[src/rtl/truth_table_sequencer_if.sv]
// ----------------------------------------------------------------------------
// truth_table_sequencer_if
// Groups the sweep-control and result signals between the truth-table
// sequencer and its environment (block under control plus supervisor).
//   start          : run request, sampled only while idle
//   expected       : required f per vector (bit k -> vector k)
//   f              : output of the combinational block under control
//   vec            : input vector driven to the block (MSB = a)
//   busy / done    : sweep running / one-cycle end-of-sweep pulse
//   pass           : last sweep matched expected exactly
//   captured       : sampled f per vector
//   mismatch_count : number of vectors whose f differed from expected
// Modports: master = sequencer side, slave = environment side.
// ----------------------------------------------------------------------------
interface truth_table_sequencer_if #(
    parameter int unsigned N_IN = 4
);
    localparam int unsigned NVec = 2 ** N_IN;

    logic              start;
    logic [NVec-1:0]   expected;
    logic              f;
    logic [N_IN-1:0]   vec;
    logic              busy;
    logic              done;
    logic              pass;
    logic [NVec-1:0]   captured;
    logic [N_IN:0]     mismatch_count;

    modport master (
        input  start, expected, f,
        output vec, busy, done, pass, captured, mismatch_count
    );

    modport slave (
        output start, expected, f,
        input  vec, busy, done, pass, captured, mismatch_count
    );
endinterface

[src/rtl/truth_table_sequencer.sv]
// ----------------------------------------------------------------------------
// truth_table_sequencer
// Exhaustively sweeps the 2^N_IN input vectors of a combinational block in
// ascending order, holding each for DWELL cycles and sampling f in the last
// cycle of the hold. The captured truth table is compared against a mask
// latched at start.
// Ports:
//   clk : clock, rising edge
//   rst : synchronous active-high reset, clears all state and results
//   bus : truth_table_sequencer_if.master (start/expected/f in, results out)
// Parameters:
//   N_IN  : number of function inputs
//   DWELL : cycles each vector is held (>= 1)
// ----------------------------------------------------------------------------
module truth_table_sequencer #(
    parameter int unsigned N_IN  = 4,
    parameter int unsigned DWELL = 20
) (
    input  logic                          clk,
    input  logic                          rst,
    truth_table_sequencer_if.master       bus
);
    localparam int unsigned NVec = 2 ** N_IN;
    localparam int unsigned CntW = (DWELL > 1) ? $clog2(DWELL) : 1;
    localparam int unsigned MW   = N_IN + 1;

    localparam logic [CntW-1:0] CntLast = CntW'(DWELL - 1);
    localparam logic [N_IN-1:0] VecLast = {N_IN{1'b1}};

    typedef enum logic [1:0] {StIdle, StRun, StDone} state_e;

    state_e            state_q, state_d;
    logic [N_IN-1:0]   vec_q, vec_d;
    logic [CntW-1:0]   cnt_q, cnt_d;
    logic [NVec-1:0]   exp_q, exp_d;
    logic [NVec-1:0]   capt_q, capt_d;
    logic [MW-1:0]     mism_q, mism_d;
    logic              pass_q, pass_d;

    // State register
    always_ff @(posedge clk) begin
        if (rst) begin
            state_q <= StIdle;
        end else begin
            state_q <= state_d;
        end
    end

    // Datapath registers
    always_ff @(posedge clk) begin
        if (rst) begin
            vec_q  <= '0;
            cnt_q  <= '0;
            exp_q  <= '0;
            capt_q <= '0;
            mism_q <= '0;
            pass_q <= 1'b0;
        end else begin
            vec_q  <= vec_d;
            cnt_q  <= cnt_d;
            exp_q  <= exp_d;
            capt_q <= capt_d;
            mism_q <= mism_d;
            pass_q <= pass_d;
        end
    end

    // Next-state and datapath update
    always_comb begin
        state_d = state_q;
        vec_d   = vec_q;
        cnt_d   = cnt_q;
        exp_d   = exp_q;
        capt_d  = capt_q;
        mism_d  = mism_q;
        pass_d  = pass_q;

        unique case (state_q)
            StIdle: begin
                if (bus.start) begin
                    state_d = StRun;
                    exp_d   = bus.expected;
                    capt_d  = '0;
                    mism_d  = '0;
                    pass_d  = 1'b0;
                    vec_d   = '0;
                    cnt_d   = '0;
                end
            end
            StRun: begin
                cnt_d = cnt_q + CntW'(1);
                if (cnt_q == CntLast) begin
                    cnt_d          = '0;
                    capt_d[vec_q]  = bus.f;
                    if (bus.f != exp_q[vec_q]) begin
                        mism_d = mism_q + MW'(1);
                    end
                    if (vec_q == VecLast) begin
                        // pass must already include the last vector so it is
                        // valid in the same cycle as the done pulse.
                        state_d = StDone;
                        pass_d  = (mism_d == '0);
                    end else begin
                        vec_d = vec_q + N_IN'(1);
                    end
                end
            end
            StDone: begin
                pass_d  = (mism_q == '0);
                vec_d   = '0;
                state_d = StIdle;
            end
            default: begin
                state_d = StIdle;
            end
        endcase
    end

    // Outputs
    always_comb begin
        bus.busy           = (state_q == StRun);
        bus.done           = (state_q == StDone);
        bus.vec            = vec_q;
        bus.pass           = pass_q;
        bus.captured       = capt_q;
        bus.mismatch_count = mism_q;
    end
endmodule

[src/flat_wrapper.sv]
// flat-port wrapper written by rule: the top's interface ports become plain ports
module truth_table_sequencer_flat 
#(
    parameter int unsigned N_IN  = 4,
    parameter int unsigned DWELL = 20
)
  (clk, rst, bus_start, bus_expected, bus_f, bus_vec, bus_busy, bus_done, bus_pass, bus_captured, bus_mismatch_count);
  truth_table_sequencer_if #(.N_IN(N_IN)) bus_i ();
  input  logic clk;
  input  logic rst;
  input wire logic [$bits(bus_i.start)-1:0] bus_start;
  input wire logic [$bits(bus_i.expected)-1:0] bus_expected;
  input wire logic [$bits(bus_i.f)-1:0] bus_f;
  output wire logic [$bits(bus_i.vec)-1:0] bus_vec;
  output wire logic [$bits(bus_i.busy)-1:0] bus_busy;
  output wire logic [$bits(bus_i.done)-1:0] bus_done;
  output wire logic [$bits(bus_i.pass)-1:0] bus_pass;
  output wire logic [$bits(bus_i.captured)-1:0] bus_captured;
  output wire logic [$bits(bus_i.mismatch_count)-1:0] bus_mismatch_count;
  assign bus_i.start = bus_start;
  assign bus_i.expected = bus_expected;
  assign bus_i.f = bus_f;
  assign bus_vec = bus_i.vec;
  assign bus_busy = bus_i.busy;
  assign bus_done = bus_i.done;
  assign bus_pass = bus_i.pass;
  assign bus_captured = bus_i.captured;
  assign bus_mismatch_count = bus_i.mismatch_count;
  truth_table_sequencer #(.N_IN(N_IN), .DWELL(DWELL)) u_core (.clk(clk), .rst(rst), .bus(bus_i));
endmodule
[config.mk]
export PLATFORM = ihp-sg13g2
export DESIGN_NAME = truth_table_sequencer_flat
export DESIGN_NICKNAME = d
export VERILOG_FILES = /design/src/rtl/truth_table_sequencer_if.sv /design/src/rtl/truth_table_sequencer.sv /design/src/flat_wrapper.sv
export SDC_FILE = /design/constraint.sdc
export NUM_CORES = 1
export LEC_CHECK = 0
export BUFFER_PORTS_ARGS = -buffer_cell sg13g2_buf_1
export CELL_PAD_IN_SITES_DETAIL_PLACEMENT = 1
export CELL_PAD_IN_SITES_GLOBAL_PLACEMENT = 2
export CORE_MARGIN = 17
export CORE_UTILIZATION = 24
export CTS_CLUSTER_SIZE = 8
export DETAILED_ROUTE_END_ITERATION = 10
export PLACE_DENSITY_LB_ADDON = 0.05
export SYNTH_ARGS = -nofsm -noshare
export SYNTH_HDL_FRONTEND = slang
export SYNTH_SLANG_ARGS = --single-unit
[constraint.sdc]
create_clock -name clk -period 3.9 [get_ports clk]
set_input_delay 0.585 -clock clk [delete_from_list [all_inputs] [get_ports clk]]
set_output_delay 0.585 -clock clk [all_outputs]
set_load 0.005 [all_outputs]
Yosys cells after proc, flatten, opt, wreduce, memory -nomap -nowiden
Index checks and enable logic that the tools add are counted.
{ "classes": {"n_eq_ne": 9, "n_reduce_logical": 12, "mux": 28, "n_addsub": 3, "magnitude_cmp": 2} }
{ "op_table": {"columns": ["cell", "count"], "rows": [
  ["16-bit 2-to-1 mux", 2],
  ["16-bit case mux with 2 select lines", 1],
  ["5-bit 2-to-1 mux", 6],
  ["5-bit case mux with 2 select lines", 2],
  ["16-bit bitwise mux", 1],
  ["4-bit 2-to-1 mux", 3],
  ["4-bit case mux with 3 select lines", 1],
  ["5-bit by 1-bit adder with 5-bit output (second input constant)", 2],
  ["5-bit zero test", 2],
  ["4-bit AND reduction", 2],
  ["2-bit 2-to-1 mux", 3],
  ["3-bit AND reduction", 2],
  ["5-bit == test (second input constant)", 1],
  ["4-bit by 5-bit < comparator with 1-bit output (second input constant)", 1],
  ["1-bit 2-to-1 mux", 5],
  ["4-bit by 1-bit adder with 4-bit output (second input constant)", 1],
  ["1-bit binary-select mux with 4-bit select", 1],
  ["1-bit demux with 4-bit select", 1],
  ["4-bit == test (second input constant)", 1],
  ["4-bit by 1-bit greater-or-equal comparator with 1-bit output (second input constant)", 1],
  ["2-bit by 1-bit != test with 1-bit output (second input constant)", 2],
  ["2-bit != test (second input constant)", 2],
  ["2-bit case mux with 2 select lines", 1],
  ["2-bit AND reduction", 2],
  ["8 further kinds", 8]
]} }
{ "totals": {"ff_bits": 49, "in_bits": 20, "word_cells": 61} }

Depth between registers and ports, before layout
Gate-level depths: netlist of run 1.
{ "depth": {"word_depth": 10, "ltp_mapped": 9, "depth_no_buf": 6} }

Least setup slack after synthesis of run 1
OpenSTA, ideal clock, no wires.
{ "synth_timing": {"path_type": "input -> register", "start": "in bus_start", "end": "reg u_core.capt_q[15] (netlist: u_core.bus.captured[15])", "arrival_time_ns": 1.271, "path_buffers": 3, "required_ns": 3.774, "path_stages": 7, "setup_ns": 0.126, "slack_ns": 2.503, "path_cell_list": "and2_1 -> buf_1 -> or2_1 -> buf_2 -> buf_2 -> nand4_1 -> a21oi_1"} }
{ "synth_via": {"elab_chain_cells": 2} }
{ "synth_rtl": {"columns": ["element", "line", "rtl"], "rows": [
  ["start, declared", "flat_wrapper.sv:11", "input wire logic [$bits(bus_i.start)-1:0] bus_start;"],
  ["2-bit != test (no source line)", null, null],
  ["3-bit AND reduction (no source line)", null, null],
  ["end signal, assigned", "truth_table_sequencer.sv:62", "capt_q <= capt_d;"],
  ["end, declared", "truth_table_sequencer.sv:36", "logic [NVec-1:0] capt_q, capt_d;"]
]} }
Every way passes these cells.
A chain may end at the register's enable or synchronous reset.

Worst setup path in the final report of run 1
{ "layout_timing": {"start": "reg u_core.vec_q[1] (netlist: u_core.bus.vec[1])", "end": "reg u_core.mism_q[2] (netlist: u_core.bus.mismatch_count[2])"} }
{ "layout_via": {"elab_chain_cells": 8} }
{ "layout_rtl": {"columns": ["element", "line", "rtl"], "rows": [
  ["start, declared", "truth_table_sequencer.sv:33", "logic [N_IN-1:0] vec_q, vec_d;"],
  ["start signal, assigned", "truth_table_sequencer.sv:59", "vec_q <= vec_d;"],
  ["1-bit binary-select mux with 4-bit select", "truth_table_sequencer.sv:95", "if (bus.f != exp_q[vec_q]) begin"],
  ["1-bit 2-to-1 mux (not written as such)", "truth_table_sequencer.sv:95", null],
  ["1-bit != test", "truth_table_sequencer.sv:95", null],
  ["5-bit 2-to-1 mux", "truth_table_sequencer.sv:95", null],
  ["5-bit 2-to-1 mux", "truth_table_sequencer.sv:92", "if (cnt_q == CntLast) begin"],
  ["5-bit 2-to-1 mux", "truth_table_sequencer.sv:78", "unique case (state_q)"],
  ["5-bit 2-to-1 mux", "truth_table_sequencer.sv:92", null],
  ["5-bit case mux with 2 select lines", "truth_table_sequencer.sv:78", null],
  ["end signal, assigned", "truth_table_sequencer.sv:63", "mism_q <= mism_d;"],
  ["end, declared", "truth_table_sequencer.sv:37", "logic [MW-1:0] mism_q, mism_d;"]
]} }
Every way passes these cells. The select of a mux whose other input is x is not followed.

==> metrics.md, run 1 <==
| Metric | Value |
|---|---|
| Status | completed |
| RePlAce Congestion | roughly 0.47 |
| CP max stage delay | roughly 0.26 ns |
| Unrepaired setup endpoints after global routing | false |
| Post-synthesis xor/xnor area fraction | less than 1% |
| Element type at the critical path end | register |
| Residual DRC count | 0 |
| DRT antenna net count | 0 |
| DP HPWL | around 8700 um |
| Rel. slew slack | 85.51% |
| Startpoint types | register |
| Setup TNS | 0 ns |
| Peak supply drop | roughly 0.0027 V |
| Pwr/cell area | 188.6 nW/um^2 |
| Initial antenna violation count | 0 |
| Worst-path clk slew | about 0.03 ns |
| Leak pwr | around 870 nW |
| CTS Hold Bufs | 0 |
| Final Cell Area | ~5800 um^2 |
| Initial Util | 24.65% |
| Clock Path Buffers | 2 |
| H-tree Lvls | 3 |
| First-pass GRT wire length | between 15,000 and 20,000 um |
| Int Power | 0.8947 mW |
| Cell with the most instances after synthesis | nand2_1 |
| Switching share of power | between 10% and 20% |
| Die width | about 180 um |
| FMAX | around 540 MHz |
| Final period utilization | between 40% and 50% |
| Via count | about 2,300 |
| Netlist Area Pre-Place | roughly 4900 um^2 |
| Total number of yosys warnings | 1 |
| Clock network fraction of total power | a little under 30% |
| Core area | roughly 20,000 um^2 |
| Final setup fails | 0 |
| Root buf cell | buf_8 |
| Area fraction in compound gates after synthesis | about 14% |
| Num ports | 48 |
| Top FF cell, synth | dfrbpq_1 |
| Gate power share | roughly 6.4% |
| Period minus WS final | 1.837 ns |
| Main combinational cell family by area after synthesis | simple AND/OR/NAND/NOR gates |
| Setup Fix Bufs, Post-CTS | 0 |
| Post-synth top area share | 48.68% |
| Max-fanout violation count | 0 |
| TritonRoute pass-1 iters | 3 |
| Share of cells above drive strength 1 | under 10% |
| Worst EP arrival | ~1.9 ns |
| CP Buf/Inv Count | 2 |
| Tapcells | 0 |
| IO Port Bufs | between 40 and 50 |
| WP data required | between 3 and 4 ns |
| Grt Metal4 use | 0% |
| # rows | 37 |
| Syn Area/Cell | 15.96 um^2 |
| Worst-Skew Late Latency | 0.18 ns |
| Worst hold path depth | 2 |
| Crit path max-delay family | multiplexers |
| Remaining global-route overflow | 0 |
| CP Max Fanout | 8 |
| Vias in the first global route | around 2,700 |
| Simple-gate portion of the synthesized area | 25.24% |
| Metal3 GRT Util | 8.660% |
| Final WL | 10,950 um |
| Top Usage Layer GRT | Metal2 |
| Slowest CP cell | dfrbpq_1 |
| Levels on crit path | 8 |
| Hold Path Class | register to register |
| Switch Pwr | approximately 0.19 mW |
| Wire per inst | roughly 26 um |
| Post-synthesis mux area share | 5.409% |
| PostCTS Resize Cnt | 0 |
| Yosys top cell by area | dfrbpq_1 |
| Metal2 usage in global routing | between 10% and 20% |
| Seq pwr share | between 60% and 70% |
| Fill cell count | between 1,000 and 1,500 |
| DRT iter0 DRCs | between 70 and 80 |
| Most frequent cells after synthesis | 65 x nand2_1, 49 x dfrbpq_1, 37 x nor2_1 |
| Yosys cell types | 34 |
| Worst clock skew | between 0.004 and 0.005 ns |
| Crit path kind | register to register |
| Cell mode on critical path | buf_1 |
| FF-to-FF path depth | 8 |
| Post-Syn Instances | between 300 and 400 |
| Area Growth Syn to Fin | 16.78% |
| DP Area | between 5000 and 6000 um^2 |
| Antenna Cells | 0 |
| Clock buffer count from CTS | 9 |
| Top cells by area, synth | dfrbpq_1 49%, nand2_1 9.6%, nor2_1 5.4% |
| Number of vias per cell | around 5.5 |
| Slew Limit Fails | 0 |
| Die extent in y | ~180 um |
| # clock sinks | about 50 |
| Sequential area share after synthesis | roughly half |
| Final Hold Viols | 0 |
| CTS tree | done |
| Die ar. | 31,450 um^2 |
| Nets@finish | between 400 and 500 |
| Flops & latches, synth | roughly 50 |
| Crit-path cells | buf_1 -> mux2_2 -> mux4_1 -> mux2_1 -> xnor2_1 -> buf_1 -> or4_1 -> nand3_1 |
| Max-Cap Viols | 0 |
| Total GRT Usage | under 10% |
| Slew of the pin with the lowest slew margin | 0.3633 ns |
| Largest net degree at the start of global routing | 9 |
## through the flow
| stage | hold WS (ns) | worst slack [ns] | util [%] | total power [mW] | std cells |
|---|---|---|---|---|---|
| finish | 0.2976 | 2.063 | 28.79 | 1.086 | 422 |
| detailed placement | 0.2943 | 1.985 | 27.53 | 0.7788 | 406 |
| global placement | 0.2893 | 2.017 | 27.53 | 0.7791 | 406 |
| floorplan | 0.2773 | 2.503 | - | 0.7573 | 357 |
| global route | 0.3184 | 1.827 | 28.79 | 1.134 | 422 |
| CTS | 0.3045 | 1.965 | 28.79 | 1.102 | 422 |
## flip-flops by register name, summed over array words and instances, names as in the netlist
register and count:
u_core.bus.captured 16, u_core.exp_q 16, u_core.bus.mismatch_count 5, u_core.cnt_q 5, u_core.bus.vec 4, u_core.state_q 2
u_core.bus.pass 1
## kinds of logic (layout without fill, tap and decap cells)
kind of cell           after synthesis  in the layout
flip-flops                          49             49
buffers and inverters               24             89
AO/OA/AOI/OAI                       70             70
multiplexers                        12             12
AND/OR/NAND/NOR                    150            150
XOR/XNOR                             3              3
other                                1             49
## power groups by stage
stage          Sequential (mW)  Combinational (mW)  Clock [mW]
2_1_floorplan            0.705              0.0519           0
3_3_place_gp             0.707              0.0719           0
3_5_place_dp             0.707              0.0717           0
4_1_cts                  0.700              0.0720       0.330
5_1_grt                  0.700              0.0827       0.351
6_report                 0.700              0.0696       0.316
## tightest hold or removal path, stage by stage, from the launching register on
cell,delay [ns]
dfrbpq_1,0.17
nand2_1,0.04
a21oi_1,0.05
## routing by layer
metal   wire [um]  vias to the layer above
Metal2       5699                     1033
Metal1          -                     1270
Metal3       5247                        2
Metal5          0                        -
Metal4          1                        0
## area by class of cell
type | instances | area [um^2] | share of cell area (%)
Clock buffer | 9 | 212.3 | 3.686
Clock inverter | 7 | 38.10 | 0.6616
Inverter | 6 | 32.66 | 0.5671
Multi-Input combinational cell | 235 | 2234 | 38.78
Sequential cell | 49 | 2400 | 41.68
Tie cell | 49 | 355.6 | 6.175
Timing Repair Buffer | 67 | 486.3 | 8.444
## cell usage in the layout (no fill, tap or decap), types with 4 or more instances in the layout
cell type   n
a21oi_1    26
a22oi_1    17
and2_1      9
buf_1      67
buf_8       9
dfrbpq_1   49
inv_1      13
mux2_1      5
mux2_2      5
nand2_1    65
nand2b_1    5
nand3_1     7
nor2_1     37
nor3_1      6
o21ai_1    24
or4_1       4
tiehi      49
## path summary, 6_finish.rpt
path	start	end	slack, ns
worst max-delay path	u_core.bus.vec[1]	u_core.bus.mismatch_count[2]	2.06
worst min-delay path	u_core.exp_q[10]	u_core.exp_q[10]	0.30
worst max register to register	u_core.bus.vec[1]	u_core.bus.mismatch_count[2]	2.06
worst min register to register	u_core.exp_q[10]	u_core.exp_q[10]	0.30
(Power assumes the default switching activity.)
==> run 2, diff against run 1 <==
--- a/config.mk
+++ b/config.mk
@@ -5,6 +5,7 @@
 export SDC_FILE = /design/constraint.sdc
 export NUM_CORES = 1
 export LEC_CHECK = 0
+export ABC_AREA = 1
 export BUFFER_PORTS_ARGS = -buffer_cell sg13g2_buf_1
 export CELL_PAD_IN_SITES_DETAIL_PLACEMENT = 1
 export CELL_PAD_IN_SITES_GLOBAL_PLACEMENT = 2
==> constraint.sdc (replaced) <==
create_clock -name clk -period 1.72 [get_ports clk]
set_input_delay 0.258 -clock clk [delete_from_list [all_inputs] [get_ports clk]]
set_output_delay 0.258 -clock clk [all_outputs]
set_load 0.005 [all_outputs]
==> run 2 against run 1 <==
  * Die area shrank 1.0%
  * Setup slack lost 1.8 ns
  * Non-clock buffer count is 7 higher
  * Global-route usage grew 0.20 points
  * Design area is 2.1% higher
  * Sequential power is 130% higher
  * Combinational power rose to 2.8 times the previous value
  * Critical endpoint is now u_core.bus.pass
==> metrics.md, run 2 <==
| Metric | Value |
|---|---|
| Die width | 176.4 um (-0.51%) |
| Crit path kind | register to register |
| DRT antenna net count | 0 (unchanged) |
| Num ports | 48 (unchanged) |
| PostCTS Resize Cnt | 0 (unchanged) |
| DP HPWL | 9166 um (+5.8%) |
| Largest net degree at the start of global routing | 9 (unchanged) |
| Number of vias per cell | 5.259 (-3.7%) |
| Share of cells above drive strength 1 | 6.157% (+1.7 points) |
| Yosys top cell by area | dfrbpq_1 |
| TritonRoute pass-1 iters | 4 (+1) |
| Element type at the critical path end | register |
| Remaining global-route overflow | 0 (unchanged) |
| Unrepaired setup endpoints after global routing | false |
| Tapcells | 0 (unchanged) |
| Pwr/cell area | 429.8 nW/um^2 (+130%) |
| Final period utilization | 86.92% (+40 points) |
| # clock sinks | 49 (unchanged) |
| Clock Path Buffers | 2 (unchanged) |
| Slew of the pin with the lowest slew margin | 0.2513 ns (-0.1120 ns) |
| Rel. slew slack | 89.98% (+4.5 points) |
| Core area | 19,870 um^2 (-0.67%) |
| Leak pwr | 849.6 nW (-2.4%) |
| # rows | 37 (unchanged) |
| Worst-path clk slew | 0.03 ns (about the same) |
| Top FF cell, synth | dfrbpq_1 |
| Final Hold Viols | 0 (unchanged) |
| Most frequent cells after synthesis | 54 x nand2_1, 49 x dfrbpq_1, 49 x nor2_1 |
| Final core occ | 29.59% (+0.81 points) |
| H-tree Lvls | 3 (unchanged) |
| CP Max Fanout | 7 (-1) |
| Slew Limit Fails | 0 (unchanged) |
| Max-Cap Viols | 0 (unchanged) |
| CTS tree | done |
| Worst-Skew Late Latency | 0.18 ns (about the same) |
| Antenna Cells | 0 (unchanged) |
| Area Growth Syn to Fin | 20.75% |
| Initial Util | 24.51% (-0.14 points) |
| Syn Area/Cell | 14.03 um^2 (-12%) |
| Setup Fix Bufs, Post-CTS | 0 (unchanged) |
| Clock buffer count from CTS | 9 (unchanged) |
| Final WL | 11,190 um (+2.2%) |
| Residual DRC count | 0 (unchanged) |
| Initial antenna violation count | 0 (unchanged) |
| Post-synth top area share | 49.29% (+0.61 points) |
| Die ar. | 31,130 um^2 (-1.0%) |
| Worst hold path depth | 3 (+1) |
| Yosys cell types | 26 (-24%) |
| Total number of yosys warnings | 1 (unchanged) |
| Wire per inst | 23.77 um (-8.4%) |
| Status | completed |
| Max-fanout violation count | 0 (unchanged) |
| Post-Syn Instances | 347 (+12%) |
| Die extent in y | 176.4 um (-0.51%) |
| Flops & latches, synth | 49 (unchanged) |
| Startpoint types | register |
| IO Port Bufs | 47 (unchanged) |
| Hold Path Class | input port to register |
| DRT iter0 DRCs | 98 (+29%) |
| Cell with the most instances after synthesis | nand2_1 |
| Root buf cell | buf_8 |
| CTS Hold Bufs | 0 (unchanged) |
| Fill cell count | 1,518 (+1.3%) |
| Most frequent cells in the layout | 71 x buf_1, 54 x nand2_1, 49 x nor2_1, 49 x tiehi, 47 x dfrbpq_1 |
| Top cells by area, synth | dfrbpq_1 49%, a21oi_1 8.6%, nand2_1 8.0% |
| Final setup fails | 0 (unchanged) |
| Worst clock skew | 0.002214 ns (-0.002418 ns) |
| Via count | 2,477 (+7.5%) |
| Netlist Area Pre-Place | 4870 um^2 (-1.3%) |
| Nets@finish | 486 (+11%) |
| Period minus WS final | 1.495 ns (-0.3416 ns) |
| WP data required | 1.78 ns (-2.17 ns) |
| Total GRT Usage | 5.232% (+0.20 points) |
| Vias in the first global route | 2,777 (+2.6%) |
| Setup TNS | 0 ns (unchanged) |
| Sequential area share after synthesis | 49.29% (+0.61 points) |
| RePlAce Congestion | 0.4585 (-2.4%) |
| FF-to-FF path depth | 14 (+6) |
| First-pass GRT wire length | 18,190 um (+2.1%) |
| FMAX | 668.9 MHz (+23%) |
| Worst EP arrival | 1.55 ns (-0.34 ns) |
| Commonest non-fill, non-tap cell in the layout | buf_1 |
| Peak supply drop | 0.002543 V (-7.2%) |
==> run 2: cell count changes after synthesis, sizes merged, moves of 4 or more <==
| cell | change |
|---|---|
| or2 | -4 |
| or3 | -4 |
| o21ai | +14 |
| nor2 | +20 |
| nand3 | +11 |
| or4 | -4 |
| mux2 | -10 |
| inv | +34 |
| nand2 | -8 |
| a22oi | -17 |
| a21oi | +20 |
| buf | -4 |
| and2 | -8 |
==> run 2: routing by layer <==
metal,global-route usage (%),wire length [um]
Metal2,12.71,5982
Metal3,8.649,5177
Metal4,0,33
Metal5,0,0
==> run 2: final timing paths <==
| path | from | endpoint | slack [ns] |
|---|---|---|---|
| worst max-delay path | u_core.bus.vec[0] | u_core.bus.pass | 0.22 |
| worst min register to register | u_core.exp_q[8] | u_core.exp_q[8] | 0.29 |
| worst min-delay path | bus_expected[1] | u_core.exp_q[1] | 0.28 |
| worst max register to register | u_core.bus.vec[0] | u_core.bus.pass | 0.22 |
==> run 2: worst max-delay path: stages (launching register included) <==
cell	delay [ns]
dfrbpq_2	0.25
nor2_2	0.09
nand2_1	0.05
nand2_1	0.06
nor2_1	0.11
nor2_1	0.07
nor2_2	0.07
nand3_1	0.13
nand2_2	0.09
nor2b_1	0.06
nor2_1	0.08
nand3_1	0.09
nor2b_1	0.07
nand3_1	0.08
a21oi_1	0.07
==> run 2: per-stage QoR <==
step	instance area (um^2)	hold WS [ns]	setup WS, ns	total power, mW	instances
after global placement	5625	0.2915	0.1458	1.832	455
after global routing	5880	0.2689	0.01928	2.649	471
after detailed placement	5625	0.2910	0.1106	1.831	455
after CTS	5875	0.2696	0.09928	2.563	471
final	5880	0.2798	0.2250	2.528	471
after floorplan	5218	0.2660	0.4024	1.757	395
==> run 2: cell type report <==
cell class / instances / area (um^2) / area share [%]
multi-input cells: 243 / 2079 / 35.36
flip-flops and latches: 49 / 2404 / 40.88
tie cells: 49 / 355.6 / 6.048
inverters: 40 / 234.1 / 3.980
repair buffers: 74 / 557.0 / 9.472
clock inverters: 7 / 38.10 / 0.6479
clock buffers: 9 / 212.3 / 3.610
==> run 2: logic make-up after synthesis <==
group | Yosys count | synth area share (%)
buffers and inverters | 54 | 7.861
AND/OR/NAND/NOR | 155 | 25.86
other | 1 | 0.1490
XOR/XNOR | 3 | 0.8942
flip-flops | 49 | 49.29
AO/OA/AOI/OAI | 85 | 15.95
==> run 2: power by group <==
group / internal (mW) / total [mW] / switching [mW]
Sequential: 1.59 / 1.61 / 0.0217
Clock: 0.398 / 0.716 / 0.317
Combinational: 0.0600 / 0.197 / 0.137
Total: 2.05 / 2.53 / 0.477
==> run 3, diff against run 2 <==
--- a/config.mk
+++ b/config.mk
@@ -10,7 +10,7 @@
 export CELL_PAD_IN_SITES_DETAIL_PLACEMENT = 1
 export CELL_PAD_IN_SITES_GLOBAL_PLACEMENT = 2
 export CORE_MARGIN = 17
-export CORE_UTILIZATION = 24
+export CORE_UTILIZATION = 36
 export CTS_CLUSTER_SIZE = 8
 export DETAILED_ROUTE_END_ITERATION = 10
 export PLACE_DENSITY_LB_ADDON = 0.05
==> run 3 against run 2 <==
  * Count of clock-buffer cells in the layout stayed put
  * Non-clock buffer count is 1 lower
  * Total power is 10% lower
  * Sequential share of layout area is 0.62 points higher
  * Wire length is 14% lower
  * Register-to-register slack worse by 0.02 ns
  * Sequential power hardly changed
  * Worst hold slack worse by 0.058 ns
  * Global-route usage is 0.91 points higher
  * Clock skew is 0.0038 ns higher
==> metrics.md, run 3 (synthesis results as in run 2) <==
| Metric | Value |
|---|---|
| DP HPWL | 7790 um (-15%) |
| Via count | 2,433 (-1.8%) |
| DRT iter0 DRCs | 99 (+1.0%) |
| Initial Util | 37.12% (+13 points) |
| Final Hold Viols | 0 (unchanged) |
| Final period utilization | 87.94% (+1.0 points) |
| Largest net degree at the start of global routing | 9 (unchanged) |
| # rows | 30 (-19%) |
| Final WL | 9601 um (-14%) |
| Max-Cap Viols | 0 (unchanged) |
| DRT antenna net count | 0 (unchanged) |
| Peak supply drop | 0.004461 V (+75%) |
| Worst EP arrival | 1.63 ns (+0.08 ns) |
| Die ar. | 22,590 um^2 (-27%) |
| Final core occ | 44.12% (+15 points) |
| Share of cells above drive strength 1 | 5.745% (-0.41 points) |
| Initial antenna violation count | 0 (unchanged) |
| Die width | 150.3 um (-15%) |
| Antenna Cells | 0 (unchanged) |
| Tapcells | 0 (unchanged) |
| First-pass GRT wire length | 16,020 um (-12%) |
| Worst-path clk slew | 0.05 ns (+0.02 ns) |
| Clock buffer count from CTS | 9 (unchanged) |
| Nets@finish | 485 (-0.21%) |
| FMAX | 661.1 MHz (-1.2%) |
| Max-fanout violation count | 0 (unchanged) |
| Clock Path Buffers | 2 (unchanged) |
| WP data required | 1.83 ns (+0.05 ns) |
| Wire per inst | 20.43 um (-14%) |
| Crit path kind | register to register |
| Leak pwr | 425.3 nW (-50%) |
| IO Port Bufs | 47 (unchanged) |
| Hold Path Class | input port to register |
| Num ports | 48 (unchanged) |
| # clock sinks | 49 (unchanged) |
| Slew Limit Fails | 0 (unchanged) |
| Number of vias per cell | 5.177 (-1.6%) |
| Residual DRC count | 0 (unchanged) |
| H-tree Lvls | 3 (unchanged) |
| CTS tree | done |
| Pwr/cell area | 391.8 nW/um^2 (-8.8%) |
| Worst clock skew | 0.005986 ns (+0.003771 ns) |
| Status | completed |
| Element type at the critical path end | register |
| TritonRoute pass-1 iters | 4 (unchanged) |
| Worst-Skew Late Latency | 0.23 ns (+0.05 ns) |
| Area Growth Syn to Fin | 18.85% |
| Final setup fails | 0 (unchanged) |
| Root buf cell | buf_4 |
| Vias in the first global route | 2,696 (-2.9%) |
| Setup TNS | 0 ns (unchanged) |
| Unrepaired setup endpoints after global routing | false |
| Die extent in y | 150.3 um (-15%) |
| Most frequent cells in the layout | 71 x buf_1, 54 x nand2_1, 49 x nor2_1, 49 x tiehi, 48 x dfrbpq_1 |
| Commonest non-fill, non-tap cell in the layout | buf_1 |
| RePlAce Congestion | 0.4716 (+2.9%) |
| Slew of the pin with the lowest slew margin | 0.2583 ns (+0.006993 ns) |
| Period minus WS final | 1.513 ns (+0.01757 ns) |
| Core area | 13,120 um^2 (-34%) |
| Remaining global-route overflow | 0 (unchanged) |
| CP Max Fanout | 8 (+1) |
| Total GRT Usage | 6.138% (+0.91 points) |
| Startpoint types | register |
| Rel. slew slack | 89.70% (-0.28 points) |
| CTS Hold Bufs | 0 (unchanged) |
## run 3: cell count changes in the layout (fill, tap and decap cells not counted)
cell and change:
dfrbpq_1 +1, buf_2 -1, buf_8 -9, dfrbpq_2 -1, buf_4 +9
## run 3: final cells by class
type	count	area, um^2
fillers	1002	7330
multi-input cells	243	2079
clock buffers	9	130.6
repair buffers	73	547.9
flip-flops and latches	49	2402
clock inverters	7	38.10
inverters	40	234.1
tie cells	49	355.6
## run 3: final timing paths
kind	from	endpoint	slack (ns)	depth (start not counted)
worst max-delay path	u_core.bus.vec[1]	u_core.bus.pass	0.21	15
worst min-delay path	bus_expected[1]	u_core.exp_q[1]	0.22	3
worst max register to register	u_core.bus.vec[1]	u_core.bus.pass	0.21	15
worst min register to register	u_core.exp_q[9]	u_core.exp_q[9]	0.29	2
## run 3: through the flow
stage / power (mW) / area [um^2] / instances / setup WS, ns / hold WS [ns]
floorplan: 1.757 / 5218 / 395 / 0.4024 / 0.2660
global placement: 1.817 / 5603 / 452 / 0.1633 / 0.2786
detailed placement: 1.820 / 5603 / 452 / 0.1241 / 0.2811
CTS: 2.299 / 5772 / 468 / 0.09483 / 0.2103
global route: 2.374 / 5788 / 470 / 0.01066 / 0.2089
finish: 2.268 / 5788 / 470 / 0.2074 / 0.2219
## run 3: per-layer routing
metal / wire (um) / part of all wire, % / GRT usage [%]
Metal5: 0 / 0 / 0
Metal3: 4587 / 48 / 10.13
Metal4: 63 / 0.66 / 0.04092
Metal2: 4951 / 52 / 14.90
## run 3: critical path, cell delays in order (launching register included)
cell and delay, ns:
dfrbpq_1 0.26, buf_2 0.16, inv_1 0.04, nand3_1 0.04, nand2_1 0.05, nor2_1 0.06
nor2b_1 0.05, nor2_2 0.07, nand3_1 0.13, nand2_2 0.09, nand2_2 0.07, nor2_2 0.07
nand3_1 0.10, nand2_1 0.05, nand3_1 0.08, a21oi_1 0.07
## run 3: repair_timing
item	in CTS	in global routing
endpoints found under the setup margin	0	3
setup buffers	0	2
resized for setup	0	1
## run 3: where the power goes
part	internal, mW	switching [mW]
clock	0.205	0.266
combinational	0.0601	0.132
sequential	1.58	0.0196
